<file path="config.mk">
export PLATFORM = ihp-sg13g2
export DESIGN_NAME = qtr
export DESIGN_NICKNAME = d
export VERILOG_FILES = /design/src/rtl/qtr.sv
export SDC_FILE = /design/constraint.sdc
export NUM_CORES = 1
export LEC_CHECK = 0
export BUFFER_PORTS_ARGS = -buffer_cell sg13g2_buf_2
export CAP_MARGIN = 20
export CORE_MARGIN = 20
export CORE_UTILIZATION = 64
export CTS_CLUSTER_SIZE = 8
export DETAILED_ROUTE_END_ITERATION = 16
export GPL_TIMING_DRIVEN = 0
export MAX_ROUTING_LAYER = Metal4
export PLACE_DENSITY = 0.87
export SLEW_MARGIN = 10
export SYNTH_ARGS = -nofsm -noshare
export SYNTH_HDL_FRONTEND = slang
export SYNTH_SLANG_ARGS = --single-unit
</file>
<file path="constraint.sdc">
create_clock -name clk -period 2 [get_ports clk]
set_clock_uncertainty 0.05 [all_clocks]
set_input_delay 0.4 -clock clk [delete_from_list [all_inputs] [get_ports clk]]
set_output_delay 0.4 -clock clk [all_outputs]
set_load 0.02 [all_outputs]
</file>
<file path="src/rtl/qtr.sv">
// QTR-RC reflectance sensor reader: charges the sensor pin, then times the
// RC discharge in 10 us ticks and reports an 8-bit saturating count.
module qtr #(
  parameter int unsigned CLK_FREQUENCY = 60_000_000
) (
  input  logic       clk,
  input  logic       reset,
  input  logic       en,
  output logic [7:0] value,
  output logic       valid,
  output logic       qtr_out_en,
  output logic       qtr_out_sig,
  input  logic       qtr_in_sig
);

  localparam int unsigned TickCycles = CLK_FREQUENCY / 100_000;
  localparam int unsigned CycW       = (TickCycles > 1) ? $clog2(TickCycles) : 1;
  localparam logic [CycW-1:0] CycLast = CycW'(TickCycles - 1);
  localparam logic [7:0]      TickMax = 8'hff;

  typedef enum logic [1:0] {
    StIdle,
    StCharge,
    StMeasure,
    StDone
  } state_e;

  state_e          state_q, state_d;
  logic [CycW-1:0] cyc_q, cyc_d;
  logic [7:0]      tick_q, tick_d;
  logic [7:0]      result_q, result_d;
  logic [7:0]      value_q, value_d;
  logic            valid_q, valid_d;
  logic [1:0]      sync_q;
  logic            in_sync;
  logic            done;

  assign in_sync = sync_q[1];

  always_ff @(posedge clk) begin
    if (reset) begin
      state_q  <= StIdle;
      cyc_q    <= '0;
      tick_q   <= '0;
      result_q <= '0;
      value_q  <= '0;
      valid_q  <= 1'b0;
      sync_q   <= '0;
    end else begin
      state_q  <= state_d;
      cyc_q    <= cyc_d;
      tick_q   <= tick_d;
      result_q <= result_d;
      value_q  <= value_d;
      valid_q  <= valid_d;
      sync_q   <= {sync_q[0], qtr_in_sig};
    end
  end

  always_comb begin
    state_d  = state_q;
    cyc_d    = cyc_q;
    tick_d   = tick_q;
    result_d = result_q;
    done     = 1'b0;

    unique case (state_q)
      StIdle: begin
        if (en) begin
          state_d = StCharge;
          cyc_d   = '0;
          tick_d  = '0;
        end
      end
      StCharge: begin
        if (cyc_q == CycLast) begin
          cyc_d   = '0;
          state_d = StMeasure;
        end else begin
          cyc_d = cyc_q + CycW'(1);
        end
      end
      StMeasure: begin
        // Line low wins over timeout so a discharge on the last tick still reads its count.
        if (!in_sync) begin
          result_d = tick_q;
          state_d  = StDone;
        end else if (tick_q == TickMax) begin
          result_d = TickMax;
          state_d  = StDone;
        end else if (cyc_q == CycLast) begin
          cyc_d  = '0;
          tick_d = tick_q + 8'd1;
        end else begin
          cyc_d = cyc_q + CycW'(1);
        end
      end
      StDone: begin
        done    = 1'b1;
        state_d = StIdle;
      end
      default: state_d = StIdle;
    endcase
  end

  // value and valid are registered together so value only moves with the pulse.
  always_comb begin
    value_d = done ? result_q : value_q;
    valid_d = done;
  end

  assign value       = value_q;
  assign valid       = valid_q;
  assign qtr_out_en  = (state_q == StCharge);
  assign qtr_out_sig = (state_q == StCharge);

endmodule

</file>
<file path="ihp-sg13g2_excerpts/config.mk">
# From ihp-sg13g2/config.mk (excerpt)
# The design's config.mk overrides what is set with ?=.
export DONT_USE_CELLS += \
sg13g2_lgcp_1 \
sg13g2_sighold \
sg13g2_slgcp_1 \
sg13g2_dfrbp_2
export CORE_MARGIN ?= 17.5
export PLACE_DENSITY ?= 0.65
export MIN_ROUTING_LAYER    ?= Metal2
export MAX_ROUTING_LAYER    ?= Metal5
</file>
<file path="ihp-sg13g2_excerpts/tech.lef">
# From ihp-sg13g2/lef/sg13g2_tech.lef (excerpt)
LAYER Metal1
  TYPE ROUTING ;
  DIRECTION HORIZONTAL ;
  PITCH 0.42 ;
  WIDTH 0.16 ;
END Metal1
LAYER Metal2
  TYPE ROUTING ;
  DIRECTION VERTICAL ;
  PITCH 0.48 ;
  WIDTH 0.20 ;
END Metal2
LAYER Metal3
  TYPE ROUTING ;
  DIRECTION HORIZONTAL ;
  PITCH 0.42 ;
  WIDTH 0.20 ;
END Metal3
LAYER Metal4
  TYPE ROUTING ;
  DIRECTION VERTICAL ;
  PITCH 0.48 ;
  WIDTH 0.20 ;
END Metal4
LAYER Metal5
  TYPE ROUTING ;
  DIRECTION HORIZONTAL ;
  PITCH 0.42 ;
  WIDTH 0.20 ;
END Metal5
# From ihp-sg13g2/lef/sg13g2_stdcell.lef (excerpt)
SITE CoreSite
  CLASS CORE ;
  SIZE 0.48 BY 3.78 ;
END CoreSite
</file>
<file path="ihp-sg13g2_excerpts/setRC.tcl">
# From ihp-sg13g2/setRC.tcl (excerpt)
# kohm/um and pF/um, for estimates until the routed wires are extracted.
set_layer_rc -layer Metal2 -resistance 2.53519E-03 -capacitance 1.69121E-04
set_layer_rc -layer Metal3 -resistance 1.54329E-03 -capacitance 1.82832E-04
set_layer_rc -layer Metal4 -resistance 6.31424E-04 -capacitance 1.66454E-04
set_layer_rc -layer Metal5 -resistance 6.84051E-04 -capacitance 8.57431E-05
set_wire_rc -signal -resistance 2.07259E-03 -capacitance 1.73072E-04
set_wire_rc -clock -resistance 2.48603E-03 -capacitance 1.44812E-04
</file>
<file path="ihp-sg13g2_excerpts/cells.lib">
/* An excerpt, not the whole library; the values are those that the flow read. Cells: for some kinds
   of gate, the type with the most instances after synthesis (run 1). It also covers part of the
   worst setup path after synthesis (run 1). Some of that path's arcs have their delay table, in
   full. The other tables are samples, cut to their first index points. Other cells, attributes and
   tables are omitted. */
/* ihp-sg13g2/lib/sg13g2_stdcell_typ_1p20V_25C.lib */
library (sg13g2_stdcell_typ_1p20V_25C) {
  delay_model : table_lookup;
  capacitive_load_unit (1,pf);
  leakage_power_unit : "1pW";
  time_unit : "1ns";
  voltage_unit : "1V";
  nom_temperature : 25;
  nom_voltage : 1.2;
  operating_conditions (sg13g2_stdcell_typ_1p20V_25C) {
    process : 1;
    temperature : 25;
    voltage : 1.2;
  }
  power_lut_template (POWER_7x7ds1) {
    variable_1 : input_transition_time;
    variable_2 : total_output_net_capacitance;
  }
  lu_table_template (TIMING_DELAY_7x7ds1) {
    variable_1 : input_net_transition;
    variable_2 : total_output_net_capacitance;
  }
  power_lut_template (passive_POWER_7x1ds1) {
    variable_1 : input_transition_time;
  }
  cell (sg13g2_a21oi_1) {
    area : 9.072;
    cell_leakage_power : 114.477;
    pin (Y) {
      direction : "output";
      function : "!((A1*A2)+B1)";
      internal_power () {
        related_pin : "B1";
        rise_power (POWER_7x7ds1) {
          index_1 ("0.0186, 0.0966, 0.174");
          index_2 ("0.001, 0.0234");
          values ( \
            "0.00220478, 0.00264468", \
            "0.00214634, 0.00240001", \
            "0.00229774, 0.00232475" \
          );
        }
      }
    }
    pin (A1) {
      direction : "input";
      capacitance : 0.00301392;
    }
    pin (A2) {
      direction : "input";
      capacitance : 0.00304949;
    }
    pin (B1) {
      direction : "input";
      capacitance : 0.00287829;
    }
  }
  cell (sg13g2_dfrbpq_1) {
    area : 48.9888;
    cell_leakage_power : 510.516;
    pin (Q) {
      direction : "output";
      function : "IQ";
    }
    pin (CLK) {
      direction : "input";
      capacitance : 0.00276968;
      internal_power () {
        rise_power (passive_POWER_7x1ds1) {
          index_1 ("0.0186, 0.0966");
          values ( \
            "0.0110468, 0.0106605" \
          );
        }
      }
    }
    pin (D) {
      direction : "input";
      capacitance : 0.00141962;
    }
    pin (RESET_B) {
      direction : "input";
      capacitance : 0.00508666;
    }
    ff (IQ,IQN) {
      clear : "RESET_B'";
      clocked_on : "CLK";
      next_state : "D";
    }
  }
  cell (sg13g2_inv_1) {
    area : 5.4432;
    pin (Y) {
      direction : "output";
      function : "!(A)";
      timing () {
        related_pin : "A";
        timing_sense : negative_unate;
        timing_type : combinational;
        cell_rise (TIMING_DELAY_7x7ds1) {
          index_1 ("0.0186, 0.0966, 0.174, 0.3294, 0.6408, 1.263, 2.5074");
          index_2 ("0.001, 0.0234, 0.039, 0.0648, 0.108, 0.18, 0.3");
          values ( \
            "0.0205647, 0.0848969, 0.128137, 0.199515, 0.318905, 0.518173, 0.849492", \
            "0.0398334, 0.127379, 0.172342, 0.243951, 0.363448, 0.563548, 0.894211", \
            "0.0494593, 0.16103, 0.211237, 0.285953, 0.405855, 0.604919, 0.93662", \
            "0.06145, 0.213087, 0.276414, 0.363301, 0.491278, 0.693125, 1.02497", \
            "0.0755205, 0.288689, 0.374069, 0.487653, 0.64212, 0.86334, 1.20383", \
            "0.0904964, 0.386189, 0.508826, 0.663145, 0.869187, 1.1435, 1.52963", \
            "0.103076, 0.507299, 0.680755, 0.904929, 1.19043, 1.56201, 2.05537" \
          );
        }
      }
    }
    pin (A) {
      direction : "input";
      capacitance : 0.00286745;
    }
  }
  cell (sg13g2_nand2_1) {
    area : 7.2576;
    cell_leakage_power : 81.2456;
    pin (Y) {
      direction : "output";
      function : "!(A*B)";
      timing () {
        related_pin : "A";
        timing_sense : negative_unate;
        timing_type : combinational;
        cell_fall (TIMING_DELAY_7x7ds1) {
          index_1 ("0.0186, 0.0966, 0.174, 0.3294, 0.6408, 1.263, 2.5074");
          index_2 ("0.001, 0.0234, 0.039, 0.0648, 0.108, 0.18, 0.3");
          values ( \
            "0.0301493, 0.124142, 0.187883, 0.29313, 0.469409, 0.762919, 1.25192", \
            "0.0529312, 0.165599, 0.230177, 0.335584, 0.511926, 0.805905, 1.2946", \
            "0.0657727, 0.201198, 0.27019, 0.377409, 0.55381, 0.84744, 1.33675", \
            "0.083334, 0.257155, 0.338092, 0.455491, 0.636576, 0.930417, 1.41947", \
            "0.108238, 0.339725, 0.442995, 0.58445, 0.789091, 1.09727, 1.58804", \
            "0.142924, 0.458353, 0.594399, 0.778627, 1.03151, 1.38982, 1.91688", \
            "0.191579, 0.617376, 0.80621, 1.05328, 1.38733, 1.84044, 2.47157" \
          );
        }
      }
    }
    pin (A) {
      direction : "input";
      capacitance : 0.00288593;
    }
    pin (B) {
      direction : "input";
      capacitance : 0.00297812;
    }
  }
}
</file>
After elaboration in Yosys (flattened, before gate mapping)

Index checks and enable logic that the tools add are counted.

Register bits: 39
Input bits: 4
Output and inout port bits: 11

Add/subtract/negate cells: 2
Eq/ne operators: 12
Multiplexer cells: 18
Reductions and logical operators: 7

Operators by type and width:

| cell                  | number |
|---|---|
| $mux 8                | 6 |
| $mux 10               | 4 |
| $pmux 10 s3           | 1 |
| $pmux 8 s2            | 1 |
| $add 10x1->10 const B | 1 |
| $eq 10x10->1 const B  | 1 |
| $add 8x1->8 const B   | 1 |
| $eq 8x8->1 const B    | 1 |
| $mux 2                | 4 |
| $ne 2x2->1 const B    | 4 |
| $pmux 2 s4            | 1 |
| $reduce_and 5->1      | 1 |
| $eq 2x2->1 const B    | 2 |
| $ne 2x1->1 const B    | 2 |
| $reduce_and 4->1      | 1 |
| $ne 3x3->1 const B    | 1 |
| $reduce_and 3->1      | 1 |
| $reduce_bool 3->1     | 1 |
| $eq 2x1->1 const B    | 1 |
| $logic_not 2->1       | 1 |
| $reduce_and 2->1      | 1 |
| $reduce_bool 2->1     | 1 |
| $mux 1                | 1 |

Logic depth before layout (Yosys ltp)

Gate-level depths: netlist (run 1).

Depth after elaboration: 5
Depth in mapped cells: 6
Gate-level depth less buffers: 5

Least setup slack after synthesis (run 1)

Ideal clock, no wire load.

Path kind: input to register
From: input port reset
To: register tick_q[3]
Setup time: 0.127 ns
Arrival time: 1.025 ns
Slack: 0.799 ns
Stages on the path: 6
Path through: buf_1 > inv_1 > nand2_1 > nor4_1 > nand2_1 > a22oi_1

RTL lines:

| element              | RTL line | RTL |
|---|---|---|
| start, declared      | 7        | `input logic reset,` |
| end signal, assigned | 52       | `tick_q <= tick_d;` |
| end, declared        | 30       | `logic [7:0] tick_q, tick_d;` |

Worst setup path in the final report (run 1)

From: register state_q[1]
To: register tick_q[1]

Cells in the longest elaborated chain, start to end: 3
Elaborated cells between the ends (all ways): 9
Classes of those cells: eq/ne: 5; mux: 1; reduce/logical: 3

RTL lines:

| element                                                          | RTL line | RTL |
|---|---|---|
| start, declared                                                  | 28       | `state_e state_q, state_d;` |
| start signal, assigned                                           | 42       | `state_q <= StIdle;` |
| start signal, assigned                                           | 50       | `state_q <= state_d;` |
| $eq 2x2->1 or $logic_not 2->1 (tied branches)                    | 67       | `unique case (state_q)` |
| $ne 2x2->1 (no source line) or $reduce_bool 2->1 (tied branches) | -        |  |
| $reduce_and 5->1 (no source line)                                | -        |  |

Parallel ways exist; a longest one is shown, timed or not.
A chain may end at the register's enable or synchronous reset.

Cells and area after synthesis (run 1), for the excerpt's cell types

Cells by type:

| library cell     | number | total area (µm²) |
|---|---|---|
| dfrbpq_1         | 39     | 1910.6 |
| nand2_1          | 28     | 203.2 |
| a21oi_1          | 27     | 244.9 |
| inv_1            | 25     | 136.1 |
| other types (29) | 112    | 1168.1 |
| all cells        | 231    | 3662.9 |

Cell delays on the worst setup path before layout (run 1)

Ideal clock, no wire load.

Path kind: input to register
Arrival at the input port: 0.4000 ns

Arc by arc:

| library cell | arc     | edge in and out | input slew (ns) | load (pF) | cell delay (ns) | arrival at the output (ns) |
|---|---|---|---|---|---|---|
| buf_1        | A -> X  | fall -> fall    | 0.0000          | 0.0126    | 0.0732          | 0.4732 |
| inv_1        | A -> Y  | fall -> rise    | 0.0477          | 0.0208    | 0.0924          | 0.5655 |
| nand2_1      | A -> Y  | rise -> fall    | 0.0945          | 0.0175    | 0.1349          | 0.7004 |
| nor4_1       | D -> Y  | fall -> rise    | 0.1166          | 0.0062    | 0.1636          | 0.8640 |
| nand2_1      | B -> Y  | rise -> fall    | 0.1736          | 0.0030    | 0.0850          | 0.9490 |
| a22oi_1      | A2 -> Y | fall -> rise    | 0.0493          | 0.0014    | 0.0756          | 1.0247 |

Arrival time: 1.0247 ns
Required time: 1.8233 ns
Slack: 0.7986 ns

==> results of run 1 <==
worst max-delay path, stage by stage (launching register included):
cell	delay [ns]
dfrbpq_1	0.26
nor2b_2	0.14
buf_4	0.10
buf_1	0.17
nand2_1	0.21
nor4_1	0.28
a22oi_1	0.15
o21ai_1	0.06
sequential cells by signal (all words and copies together) (netlist names):
signal	flops
state_q	2
valid	1
tick_q	8
value	8
result_q	8
cyc_q	10
sync_q	2
report_power, final:
part | total, W | internal [W] | switching, W
Sequential | 0.00108 | 0.00107 | 0.0000105
Clock | 0.000325 | 0.000166 | 0.000159
Combinational | 0.0000647 | 0.0000195 | 0.0000452
Total | 0.00147 | 0.00126 | 0.000214
layout make-up:
type	count	area, um^2
Inverter	25	136
Clock inverter	1	5.44
Clock buffer	9	131
Fill cell	249	1170
Multi-Input combinational cell	158	1540
Timing Repair Buffer	20	169
Sequential cell	39	1910
Tie cell	39	283
Buffer	8	68.9
Yosys cell counts (2+ instances only):
library cell / number / area share, %
a21o_1: 2 / 0.69
a21oi_1: 27 / 6.7
a21oi_2: 2 / 0.79
a221oi_1: 8 / 3.2
a22oi_1: 9 / 2.7
and2_1: 8 / 2.0
and4_1: 3 / 1.2
buf_1: 5 / 0.99
buf_2: 2 / 0.50
dfrbpq_1: 39 / 52
inv_1: 25 / 3.7
nand2_1: 28 / 5.5
nand2_2: 3 / 0.89
nand2b_1: 2 / 0.50
nand3_1: 9 / 2.2
nand3b_1: 3 / 1.0
nand4_1: 8 / 2.4
nor2_1: 14 / 2.8
nor2b_1: 4 / 0.99
nor3_1: 2 / 0.50
nor4_1: 3 / 0.89
o21ai_1: 13 / 3.2
or2_1: 2 / 0.50
metrics by stage:
step | total power, W | hold WS [ns] | std cells | setup slack [ns]
finish | 0.00147 | 0.209 | 299 | 0.449
CTS | 0.00148 | 0.211 | 299 | 0.479
detailed placement | 0.00115 | 0.200 | 289 | 0.495
floorplan | 0.00114 | 0.196 | 269 | 0.799
global route | 0.00151 | 0.213 | 299 | 0.359
global placement | 0.00115 | 0.199 | 282 | 0.570
worst min-delay path by stage:
stage                               from                   end  slack (ns)
global placement    sync_q[0]$_SDFF_PP0_  sync_q[1]$_SDFF_PP0_        0.20
floorplan           sync_q[0]$_SDFF_PP0_  sync_q[1]$_SDFF_PP0_        0.20
CTS                 sync_q[0]$_SDFF_PP0_  sync_q[1]$_SDFF_PP0_        0.21
finish              sync_q[0]$_SDFF_PP0_  sync_q[1]$_SDFF_PP0_        0.21
global route        sync_q[0]$_SDFF_PP0_  sync_q[1]$_SDFF_PP0_        0.21
detailed placement  sync_q[0]$_SDFF_PP0_  sync_q[1]$_SDFF_PP0_        0.20
routing by layer:
| layer | vias up | track usage (%) |
|---|---|---|
| Metal1 | 934 | - |
| Metal2 | 775 | 17.8 |
| Metal3 | 42 | 9.70 |
| Metal4 | 0 | 0 |
| Metal5 | - | - |
cells by family (layout without fill, tap and decap cells):
kind of cell    count (synthesis)  after routing  share of synthesized area (%)
simple gates                   95             95                           23.9
compound gates                 62             62                           17.6
flops                          39             39                           52.2
buf+inv                        33             63                           5.60
other cells                     1             39                          0.198
mux                             1              1                          0.545
==> flow_summary_export.csv, run 1 <==
group,metric,value,unit
worst_setup_path,critPathLaunch,"state_q[1]$_SDFFE_PP0P_",
clocking,root_buffer,"buf_4",
drt,topRoutingLayerUsed,"Metal4",
global_route,gr-total-overflow,0,
finish,final_util,78.4,%
clocking,h-tree-depth,3,
global_route,grt_max_degree,9,
finish,diodes,0,
synth,syn_area,0.00366,mm^2
power,p_leak,89.2,nW
worst_setup_path,criticalPathCategory,"register to register",
drt,wl_metal3,2.64,mm
global_route,grtUsageTotal,9.22,%
timing,slew_violations,0,
place,place_area,0.00411,mm^2
timing,period_minus_slack,1.55,ns
clocking,cts_sinks,39,
synth,netlist-cell-type-count,33,
drt,initialDrtViolationCount,120,
run_status,status,"finished clean",
synth,syn_inst,231,
finish,drive_gt1_share,12.4,%
clocking,cts_hold_buffers,0,
min_path,hold-path-cell-count,1,
worst_setup_path,r2r-end,"tick_q[1]$_SDFFE_PP0P_",
timing,setup_violations,0,
global_route,antenna_found_initial,0,
timing,hold_viol,0,
floorplanning,boundaryPins,15,
synth,ys.flop_type,"dfrbpq_1",
clocking,numCtsBuffers,9,
clocking,path_clk_slew,0.04,ns
worst_setup_path,r2r_setup_slack,0.45,ns
drt,wl_metal4,186,um
drt,vias,1751,
finish,mostFrequentLayoutCells,"39 x dfrbpq_1, 39 x tiehi, 28 x nand2_1, 27 x a21oi_1, 26 x inv_1",
drt,final_antenna_net_count,0,
worst_setup_path,crit_arrival,1.59,ns
synth,ys_seq_area_share,52.2,%
finish,area_delta_synth_final,15.8,%
floorplanning,initial_core_util,67.7,%
flow_run,drv_cap,0,
drt,first_pass_iters,4,
global_route,grt_pass1_wl,10.3,mm
drt,wl_metal2,3.41,mm
timing,rsz0062_at_grt,"false",
timing,clock.fmax,645,MHz
drt,drt-wirelength-per-cell,20.9,um
clocking,clockBufferDepth,2,
timing,worstMarginPinSlew,0.364,ns
power,ir_drop,1.93,mV
timing,finalCritPeriodShare,77.6,%
drt,drc,0,
worst_setup_path,cp-start-kind,"register",
worst_setup_path,end_kind,"register",
worst_setup_path,crit_end,"tick_q[1]$_SDFFE_PP0P_",
drt,wl,6.24,mm
place,port_buffers,13,
global_route,grt_pass1_vias,1766,
worst_setup_path,rr_worst_depth,7,
finish,nets,304,
timing,tns,0,ns
synth,yosys_warnings,1,
finish,fin_area,0.00424,mm^2
synth,synth_seq_cells,39,
floorplanning,die_w,116,um
worst_setup_path,crit_required,2.04,ns
worst_setup_path,r2r_start,"state_q[1]$_SDFFE_PP0P_",
timing,drv_fanout,0,
drt,via_per_inst,5.86,
floorplanning,die-area,0.0134,mm^2
clocking,post_cts_resized,0,
power,powerDensity,346,mW/mm^2
min_path,hp-class,"register to register",
place,gp_congestion,0.595,
timing,maxSlewHeadroom,85.5,%
clocking,postCtsSetupBuffers,0,
floorplanning,rows,19,
clocking,clk_latency,0.22,ns
floorplanning,tapCellCount,0,
worst_setup_path,crit_fanout,8,
synth,syn_avg_cell_area,15.9,um^2
place,post-dp-hpwl,4.91,mm
clocking,cts_tree,"done",
floorplanning,coreArea,0.00541,mm^2
floorplanning,die_h,116,um
Power figures use the tool's default switching activity.
==> run 2: changes to the inputs <==
--- a/config.mk
+++ b/config.mk
@@ -5,15 +5,16 @@
 export SDC_FILE = /design/constraint.sdc
 export NUM_CORES = 1
 export LEC_CHECK = 0
+export ABC_AREA = 1
 export BUFFER_PORTS_ARGS = -buffer_cell sg13g2_buf_2
 export CAP_MARGIN = 20
 export CORE_MARGIN = 20
-export CORE_UTILIZATION = 64
+export CORE_UTILIZATION = 53
 export CTS_CLUSTER_SIZE = 8
 export DETAILED_ROUTE_END_ITERATION = 16
 export GPL_TIMING_DRIVEN = 0
 export MAX_ROUTING_LAYER = Metal4
-export PLACE_DENSITY = 0.87
+export PLACE_DENSITY = 0.77
 export SLEW_MARGIN = 10
 export SYNTH_ARGS = -nofsm -noshare
 export SYNTH_HDL_FRONTEND = slang
==> constraint.sdc (replaced) <==
create_clock -name clk -period 1.4 [get_ports clk]
set_clock_uncertainty 0.05 [all_clocks]
set_input_delay 0.28 -clock clk [delete_from_list [all_inputs] [get_ports clk]]
set_output_delay 0.28 -clock clk [all_outputs]
set_load 0.02 [all_outputs]
==> flow_summary_export.csv, run 2 <==
group,metric,value,unit
synth,synth_seq_cells,39,
floorplanning,boundaryPins,15,
timing,worstMarginPinSlew,0.223,ns
floorplanning,die_w,123,um
run_status,status,"finished clean",
worst_setup_path,path_cells,"nand2_1, nor3_1, nand3_1, buf_4, a21oi_2, nor2b_1, nand2_1, a21oi_1",
global_route,grt_pass1_wl,9.58,mm
worst_setup_path,cp-start-kind,"register",
floorplanning,tapCellCount,0,
floorplanning,die_h,123,um
clocking,cts_hold_buffers,0,
timing,drv_fanout,0,
finish,diodes,0,
drt,drt-wirelength-per-cell,18.6,um
worst_setup_path,r2r_setup_slack,0.08,ns
place,post-dp-hpwl,4.35,mm
power,powerDensity,509,mW/mm^2
place,place_area,0.00408,mm^2
clocking,h-tree-depth,3,
power,combinationalPowerShare,7.3,%
finish,top_register,"cyc_q",
worst_setup_path,criticalPathCategory,"register to register",
worst_setup_path,cp_common_cell,"nand2_1",
synth,synth_area_leaders,"dfrbpq_1 53%, a21oi_1 7.5%, nand2_1 6.4%",
synth,syn_avg_cell_area,15.1,um^2
floorplanning,die-area,0.0151,mm^2
drt,wl,5.91,mm
worst_setup_path,critPathMaxStageDelay,0.24,ns
place,place_inst,299,
place,port_buffers,14,
worst_setup_path,crit_required,1.44,ns
clocking,clk_latency,0.22,ns
min_path,hold-path-cell-count,2,
worst_setup_path,critPathBufInv,1,
power,ir_drop,4.91,mV
synth,yosys_warnings,1,
finish,fin_area,0.00432,mm^2
clocking,cts_sinks,39,
power,total_power,0.00220,W
place,gp_congestion,0.594,
timing,setup_violations,0,
min_path,hold_path_startpoint,"qtr_in_sig",
finish,n_fill_cell,359,
worst_setup_path,crit_arrival,1.36,ns
synth,netlist-cell-type-count,24,
finish,area_delta_synth_final,18.9,%
worst_setup_path,crit_fanout,7,
synth,yosysTopAreaCell,"dfrbpq_1",
worst_setup_path,r2r-end,"tick_q[7]$_SDFFE_PP0P_",
drt,drc,0,
timing,clock.fmax,758,MHz
drt,initialDrtViolationCount,104,
floorplanning,initial_core_util,55.4,%
synth,ys_top_cells_by_count,"39 x dfrbpq_1, 32 x nand2_1, 30 x a21oi_1, 30 x inv_1, 21 x nor2_1",
timing,finalCritPeriodShare,94.3,%
drt,first_pass_iters,4,
global_route,gr-total-overflow,0,
clocking,numCtsBuffers,9,
timing,hold_viol,0,
power,switching_share,16.5,%
finish,layout_commonest_cell,"tiehi",
power,p_switching,0.000362,W
worst_setup_path,end_kind,"register",
floorplanning,coreArea,0.00655,mm^2
finish,nets,322,
timing,period_minus_slack,1.32,ns
synth,ys.flop_type,"dfrbpq_1",
global_route,grt_pass1_vias,1678,
global_route,antenna_found_initial,0,
clocking,path_clk_slew,0.04,ns
min_path,hp-class,"primary input to register",
timing,maxSlewHeadroom,91.1,%
flow_run,drv_cap,0,
timing,slew_violations,0,
synth,yosysMostFrequentCell,"dfrbpq_1",
drt,vias,1707,
power,p_leak,153,nW
global_route,grtUsageTotal,7.71,%
finish,largest_register_ffs,10,
synth,syn_area,0.00363,mm^2
clocking,root_buffer,"buf_4",
drt,via_per_inst,5.38,
worst_setup_path,r2r_start,"cyc_q[4]$_SDFFE_PP0P_",
synth,ys_seq_area_share,52.6,%
finish,mostFrequentLayoutCells,"39 x tiehi, 36 x dfrbpq_1, 32 x nand2_1, 30 x inv_1, 30 x a21oi_1",
drt,final_antenna_net_count,0,
min_path,min_to,"sync_q[0]$_SDFF_PP0_",
synth,syn_inst,240,
clocking,clockBufferDepth,2,
worst_setup_path,crit_slowest_cell,"dfrbpq_1",
finish,drive_gt1_share,17.4,%
finish,layout.cells.non_filler,317,
power,pwr-share-seq,71.1,%
synth,synth_top_cell_area_share,52.6,%
worst_setup_path,rr_worst_depth,8,
power,p_clk_share,21.6,%
worst_setup_path,path_delay_family,"simple AND/OR/NAND/NOR gates",
power,internal_power,0.00183,W
floorplanning,rows,21,
clocking,cts_tree,"done",
global_route,grt_max_degree,9,
## run 2: cell families after synthesis
logic type,synth area share [%]
flip-flops,52.6
buffers and inverters,5.90
XOR/XNOR,0.400
AO/OA/AOI/OAI,14.8
AND/OR/NAND/NOR,26.0
other,0.200
## run 2: what timing repair did
item | 4_1_cts | 5_1_grt
resized for setup | 0 | 10
setup buffers | 6 | 2
setup endpoints to repair | 22 | 23
pin swaps | 4 | 5
## run 2: power groups by stage
stage / logic [W] / registers [W] / clock network [W]
after floorplan: 0.000107 / 0.00158 / 0
after global placement: 0.000144 / 0.00157 / 0
after detailed placement: 0.000153 / 0.00158 / 0
after CTS: 0.000155 / 0.00156 / 0.000493
after global routing: 0.000181 / 0.00156 / 0.000532
final: 0.000161 / 0.00156 / 0.000474
## run 2: worst max path at each step
stage | startpoint | endpoint | cells past startpoint
after floorplan | state_q[0]$_SDFFE_PP0P_ | cyc_q[6]$_SDFFE_PP0P_ | 8
after global placement | tick_q[1]$_SDFFE_PP0P_ | tick_q[6]$_SDFFE_PP0P_ | 8
after detailed placement | tick_q[1]$_SDFFE_PP0P_ | cyc_q[6]$_SDFFE_PP0P_ | 9
after CTS | cyc_q[0]$_SDFFE_PP0P_ | tick_q[0]$_SDFFE_PP0P_ | 8
after global routing | cyc_q[0]$_SDFFE_PP0P_ | tick_q[0]$_SDFFE_PP0P_ | 9
final | cyc_q[4]$_SDFFE_PP0P_ | tick_q[7]$_SDFFE_PP0P_ | 8
## run 2: worst register-to-register path, stage by stage, from the launching register on
cell,delay [ns]
dfrbpq_1,0.24
nand2_1,0.08
nor3_1,0.09
nand3_1,0.11
buf_4,0.10
a21oi_2,0.15
nor2b_1,0.22
nand2_1,0.09
a21oi_1,0.07
## run 2: layout make-up
type	count	area [um^2]	share of cell area [%]
Buffer	6	50.8	1.18
Timing Repair Buffer	29	256	5.93
Tie cell	39	283	6.56
Clock buffer	9	131	3.03
Multi-Input combinational cell	164	1510	35.0
Inverter	30	165	3.83
Sequential cell	39	1920	44.4
Clock inverter	1	5.44	0.126
## run 2: metrics by stage
| step | util, % | TNS (ns) | setup WS (ns) | hold slack, ns |
|---|---|---|---|---|
| finish | 65.9 | 0 | 0.0801 | 0.159 |
| global route | 65.9 | -0.0424 | -0.0259 | 0.146 |
| CTS | 65.2 | 0 | 0.0455 | 0.151 |
| detailed placement | 62.3 | -1.04 | -0.134 | 0.202 |
| global placement | 61.5 | 0 | 0.00229 | 0.199 |
| floorplan | - | 0 | 0.178 | 0.196 |
## run 2: routing by layer
metal / GRT usage (%) / part of all wire, % / wire [um] / vias to the layer above
Metal1: - / - / - / 940
Metal3: 8.47 / 43 / 2550 / 25
Metal5: - / 0 / 0 / -
Metal4: 0 / 2.9 / 170 / 0
Metal2: 14.4 / 54 / 3190 / 742
==> run 3: changes to the inputs <==
--- a/config.mk
+++ b/config.mk
@@ -9,12 +9,12 @@
 export BUFFER_PORTS_ARGS = -buffer_cell sg13g2_buf_2
 export CAP_MARGIN = 20
 export CORE_MARGIN = 20
-export CORE_UTILIZATION = 53
+export CORE_UTILIZATION = 64
 export CTS_CLUSTER_SIZE = 8
 export DETAILED_ROUTE_END_ITERATION = 16
 export GPL_TIMING_DRIVEN = 0
 export MAX_ROUTING_LAYER = Metal4
-export PLACE_DENSITY = 0.77
+export PLACE_DENSITY = 0.87
 export SLEW_MARGIN = 10
 export SYNTH_ARGS = -nofsm -noshare
 export SYNTH_HDL_FRONTEND = slang
==> constraint.sdc (replaced) <==
create_clock -name clk -period 1.7 [get_ports clk]
set_clock_uncertainty 0.05 [all_clocks]
set_input_delay 0.34 -clock clk [delete_from_list [all_inputs] [get_ports clk]]
set_output_delay 0.34 -clock clk [all_outputs]
set_load 0.02 [all_outputs]
==> flow_summary_export.csv, run 3 (synthesis gave the netlist of run 2 again) <==
group,metric,value,unit
power,pwr-share-seq,71.6,%
timing,drv_fanout,0,
worst_setup_path,rr_worst_depth,9,
worst_setup_path,crit_fanout,8,
floorplanning,die_h,115,um
floorplanning,rows,19,
drt,via_per_inst,5.46,
timing,clock.fmax,645,MHz
drt,initialDrtViolationCount,65,
global_route,grt_max_degree,9,
min_path,hold-path-cell-count,1,
drt,drt-wirelength-per-cell,18.8,um
power,p_switching,0.000286,W
drt,first_pass_iters,4,
clocking,h-tree-depth,3,
clocking,postCtsSetupBuffers,0,
power,combinationalPowerShare,7.2,%
floorplanning,initial_core_util,67.5,%
global_route,grt_pass1_wl,9.80,mm
power,p_clk_share,21.2,%
global_route,grtUsageTotal,8.86,%
place,port_buffers,14,
worst_setup_path,r2r-end,"cyc_q[6]$_SDFFE_PP0P_",
finish,largest_register_ffs,10,
clocking,cts_sinks,39,
timing,tns,0,ns
timing,slew_violations,0,
worst_setup_path,r2r_start,"tick_q[0]$_SDFFE_PP0P_",
worst_setup_path,path_cells,"nand3_1, nor3_2, nand4_1, nand2_2, nand2_2, buf_4, buf_1, nand3_1, a21oi_1",
finish,n_fill_cell,242,
global_route,grt_use_metal4,0,%
timing,worstMarginPinSlew,0.212,ns
worst_setup_path,cp-start-kind,"register",
timing,finalCritPeriodShare,91.2,%
drt,final_antenna_net_count,0,
worst_setup_path,critPathBufInv,2,
global_route,gr-total-overflow,0,
min_path,hold_path_startpoint,"sync_q[0]$_SDFF_PP0_",
clocking,numCtsBuffers,9,
power,ir_drop,5.41,mV
worst_setup_path,r2r_setup_slack,0.15,ns
worst_setup_path,critPathMaxStageDelay,0.22,ns
place,gp_congestion,0.603,
clocking,clk_latency,0.22,ns
flow_run,drv_cap,0,
timing,holdWs,0.219,ns
power,internal_power,0.00151,W
clocking,post_cts_resized,0,
clocking,clockBufferDepth,2,
floorplanning,die-area,0.0133,mm^2
finish,area_delta_synth_final,16.2,%
finish,drive_gt1_share,13.9,%
global_route,groute.layer.metal2.usage,17.1,%
power,switching_share,15.9,%
timing,period_minus_slack,1.55,ns
power,powerDensity,425,mW/mm^2
timing,hold_viol,0,
finish,top_register,"cyc_q",
timing,maxSlewHeadroom,91.6,%
worst_setup_path,criticalPathCategory,"register to register",
worst_setup_path,cp.depth,9,
floorplanning,coreArea,0.00538,mm^2
global_route,grt_pass1_vias,1677,
place,post-dp-hpwl,4.53,mm
worst_setup_path,crit_arrival,1.59,ns
min_path,min_to,"sync_q[1]$_SDFF_PP0_",
timing,rsz0062_at_grt,"false",
worst_setup_path,crit_slowest_cell,"dfrbpq_1",
drt,drc,0,
finish,diodes,0,
clocking,cts_tree,"done",
timing,setup_violations,0,
clocking,cts_hold_buffers,0,
run_status,status,"finished clean",
min_path,hp-class,"register to register",
finish,nets,314,
global_route,grt_use_metal3,9.29,%
floorplanning,tapCellCount,0,
clocking,path_clk_slew,0.04,ns
global_route,antenna_found_initial,0,
power,p_leak,88.9,nW
floorplanning,boundaryPins,15,
worst_setup_path,path_delay_family,"simple AND/OR/NAND/NOR gates",
clocking,root_buffer,"buf_4",
worst_setup_path,crit_required,1.74,ns
floorplanning,die_w,115,um
global_route,grt.busiest_layer,"Metal2",
finish,mostFrequentLayoutCells,"39 x dfrbpq_1, 39 x tiehi, 32 x nand2_1, 31 x inv_1, 30 x a21oi_1",
drt,vias,1686,
worst_setup_path,end_kind,"register",
drt,wl,5.80,mm
==> run 3: worst reg2reg max path, stage delays in order, from the launching register on <==
cell,delay [ns]
dfrbpq_1,0.22
nand3_1,0.17
nor3_2,0.16
nand4_1,0.19
nand2_2,0.09
nand2_2,0.13
buf_4,0.13
buf_1,0.14
nand3_1,0.07
a21oi_1,0.08
==> run 3: area by class of cell <==
| class | instances | area (um^2) | share of cell area [%] |
|---|---|---|---|
| Buffer | 6 | 50.8 | 1.20 |
| Clock buffer | 9 | 131 | 3.10 |
| Clock inverter | 1 | 5.44 | 0.129 |
| Inverter | 30 | 163 | 3.87 |
| Multi-Input combinational cell | 164 | 1500 | 35.5 |
| Sequential cell | 39 | 1910 | 45.3 |
| Tie cell | 39 | 283 | 6.71 |
| Timing Repair Buffer | 21 | 178 | 4.21 |
==> run 3: through the flow <==
stage | utilization [%] | worst slack [ns] | area (um^2) | total power, W | std cells
floorplan | - | 0.478 | 3910 | 0.00139 | 278
global placement | 75.0 | 0.310 | 4030 | 0.00141 | 292
detailed placement | 75.9 | 0.174 | 4080 | 0.00142 | 299
CTS | 78.5 | 0.162 | 4220 | 0.00180 | 309
global route | 78.5 | 0.0278 | 4220 | 0.00186 | 309
finish | 78.5 | 0.150 | 4220 | 0.00179 | 309
==> run 3: power groups by stage <==
stage	combinational [W]	clock, W	sequential (W)
4_1_cts	0.000126	0.000394	0.00128
6_report	0.000128	0.000380	0.00128
3_5_place_dp	0.000126	0	0.00130
2_1_floorplan	0.0000879	0	0.00130
3_3_place_gp	0.000117	0	0.00130
5_1_grt	0.000146	0.000430	0.00128
==> run 3: worst max path at each step <==
stage / start / to
detailed placement: tick_q[0]$_SDFFE_PP0P_ / cyc_q[6]$_SDFFE_PP0P_
global placement: tick_q[1]$_SDFFE_PP0P_ / tick_q[5]$_SDFFE_PP0P_
global route: tick_q[0]$_SDFFE_PP0P_ / cyc_q[6]$_SDFFE_PP0P_
CTS: tick_q[0]$_SDFFE_PP0P_ / cyc_q[6]$_SDFFE_PP0P_
finish: tick_q[0]$_SDFFE_PP0P_ / cyc_q[6]$_SDFFE_PP0P_
floorplan: state_q[0]$_SDFFE_PP0P_ / cyc_q[6]$_SDFFE_PP0P_
==> run 3: routing by layer <==
layer	share of wire, %	up-vias	wire length [um]
Metal1	-	917	-
Metal2	55	745	3170
Metal3	43	24	2470
Metal4	2.8	0	161
Metal5	0	-	0
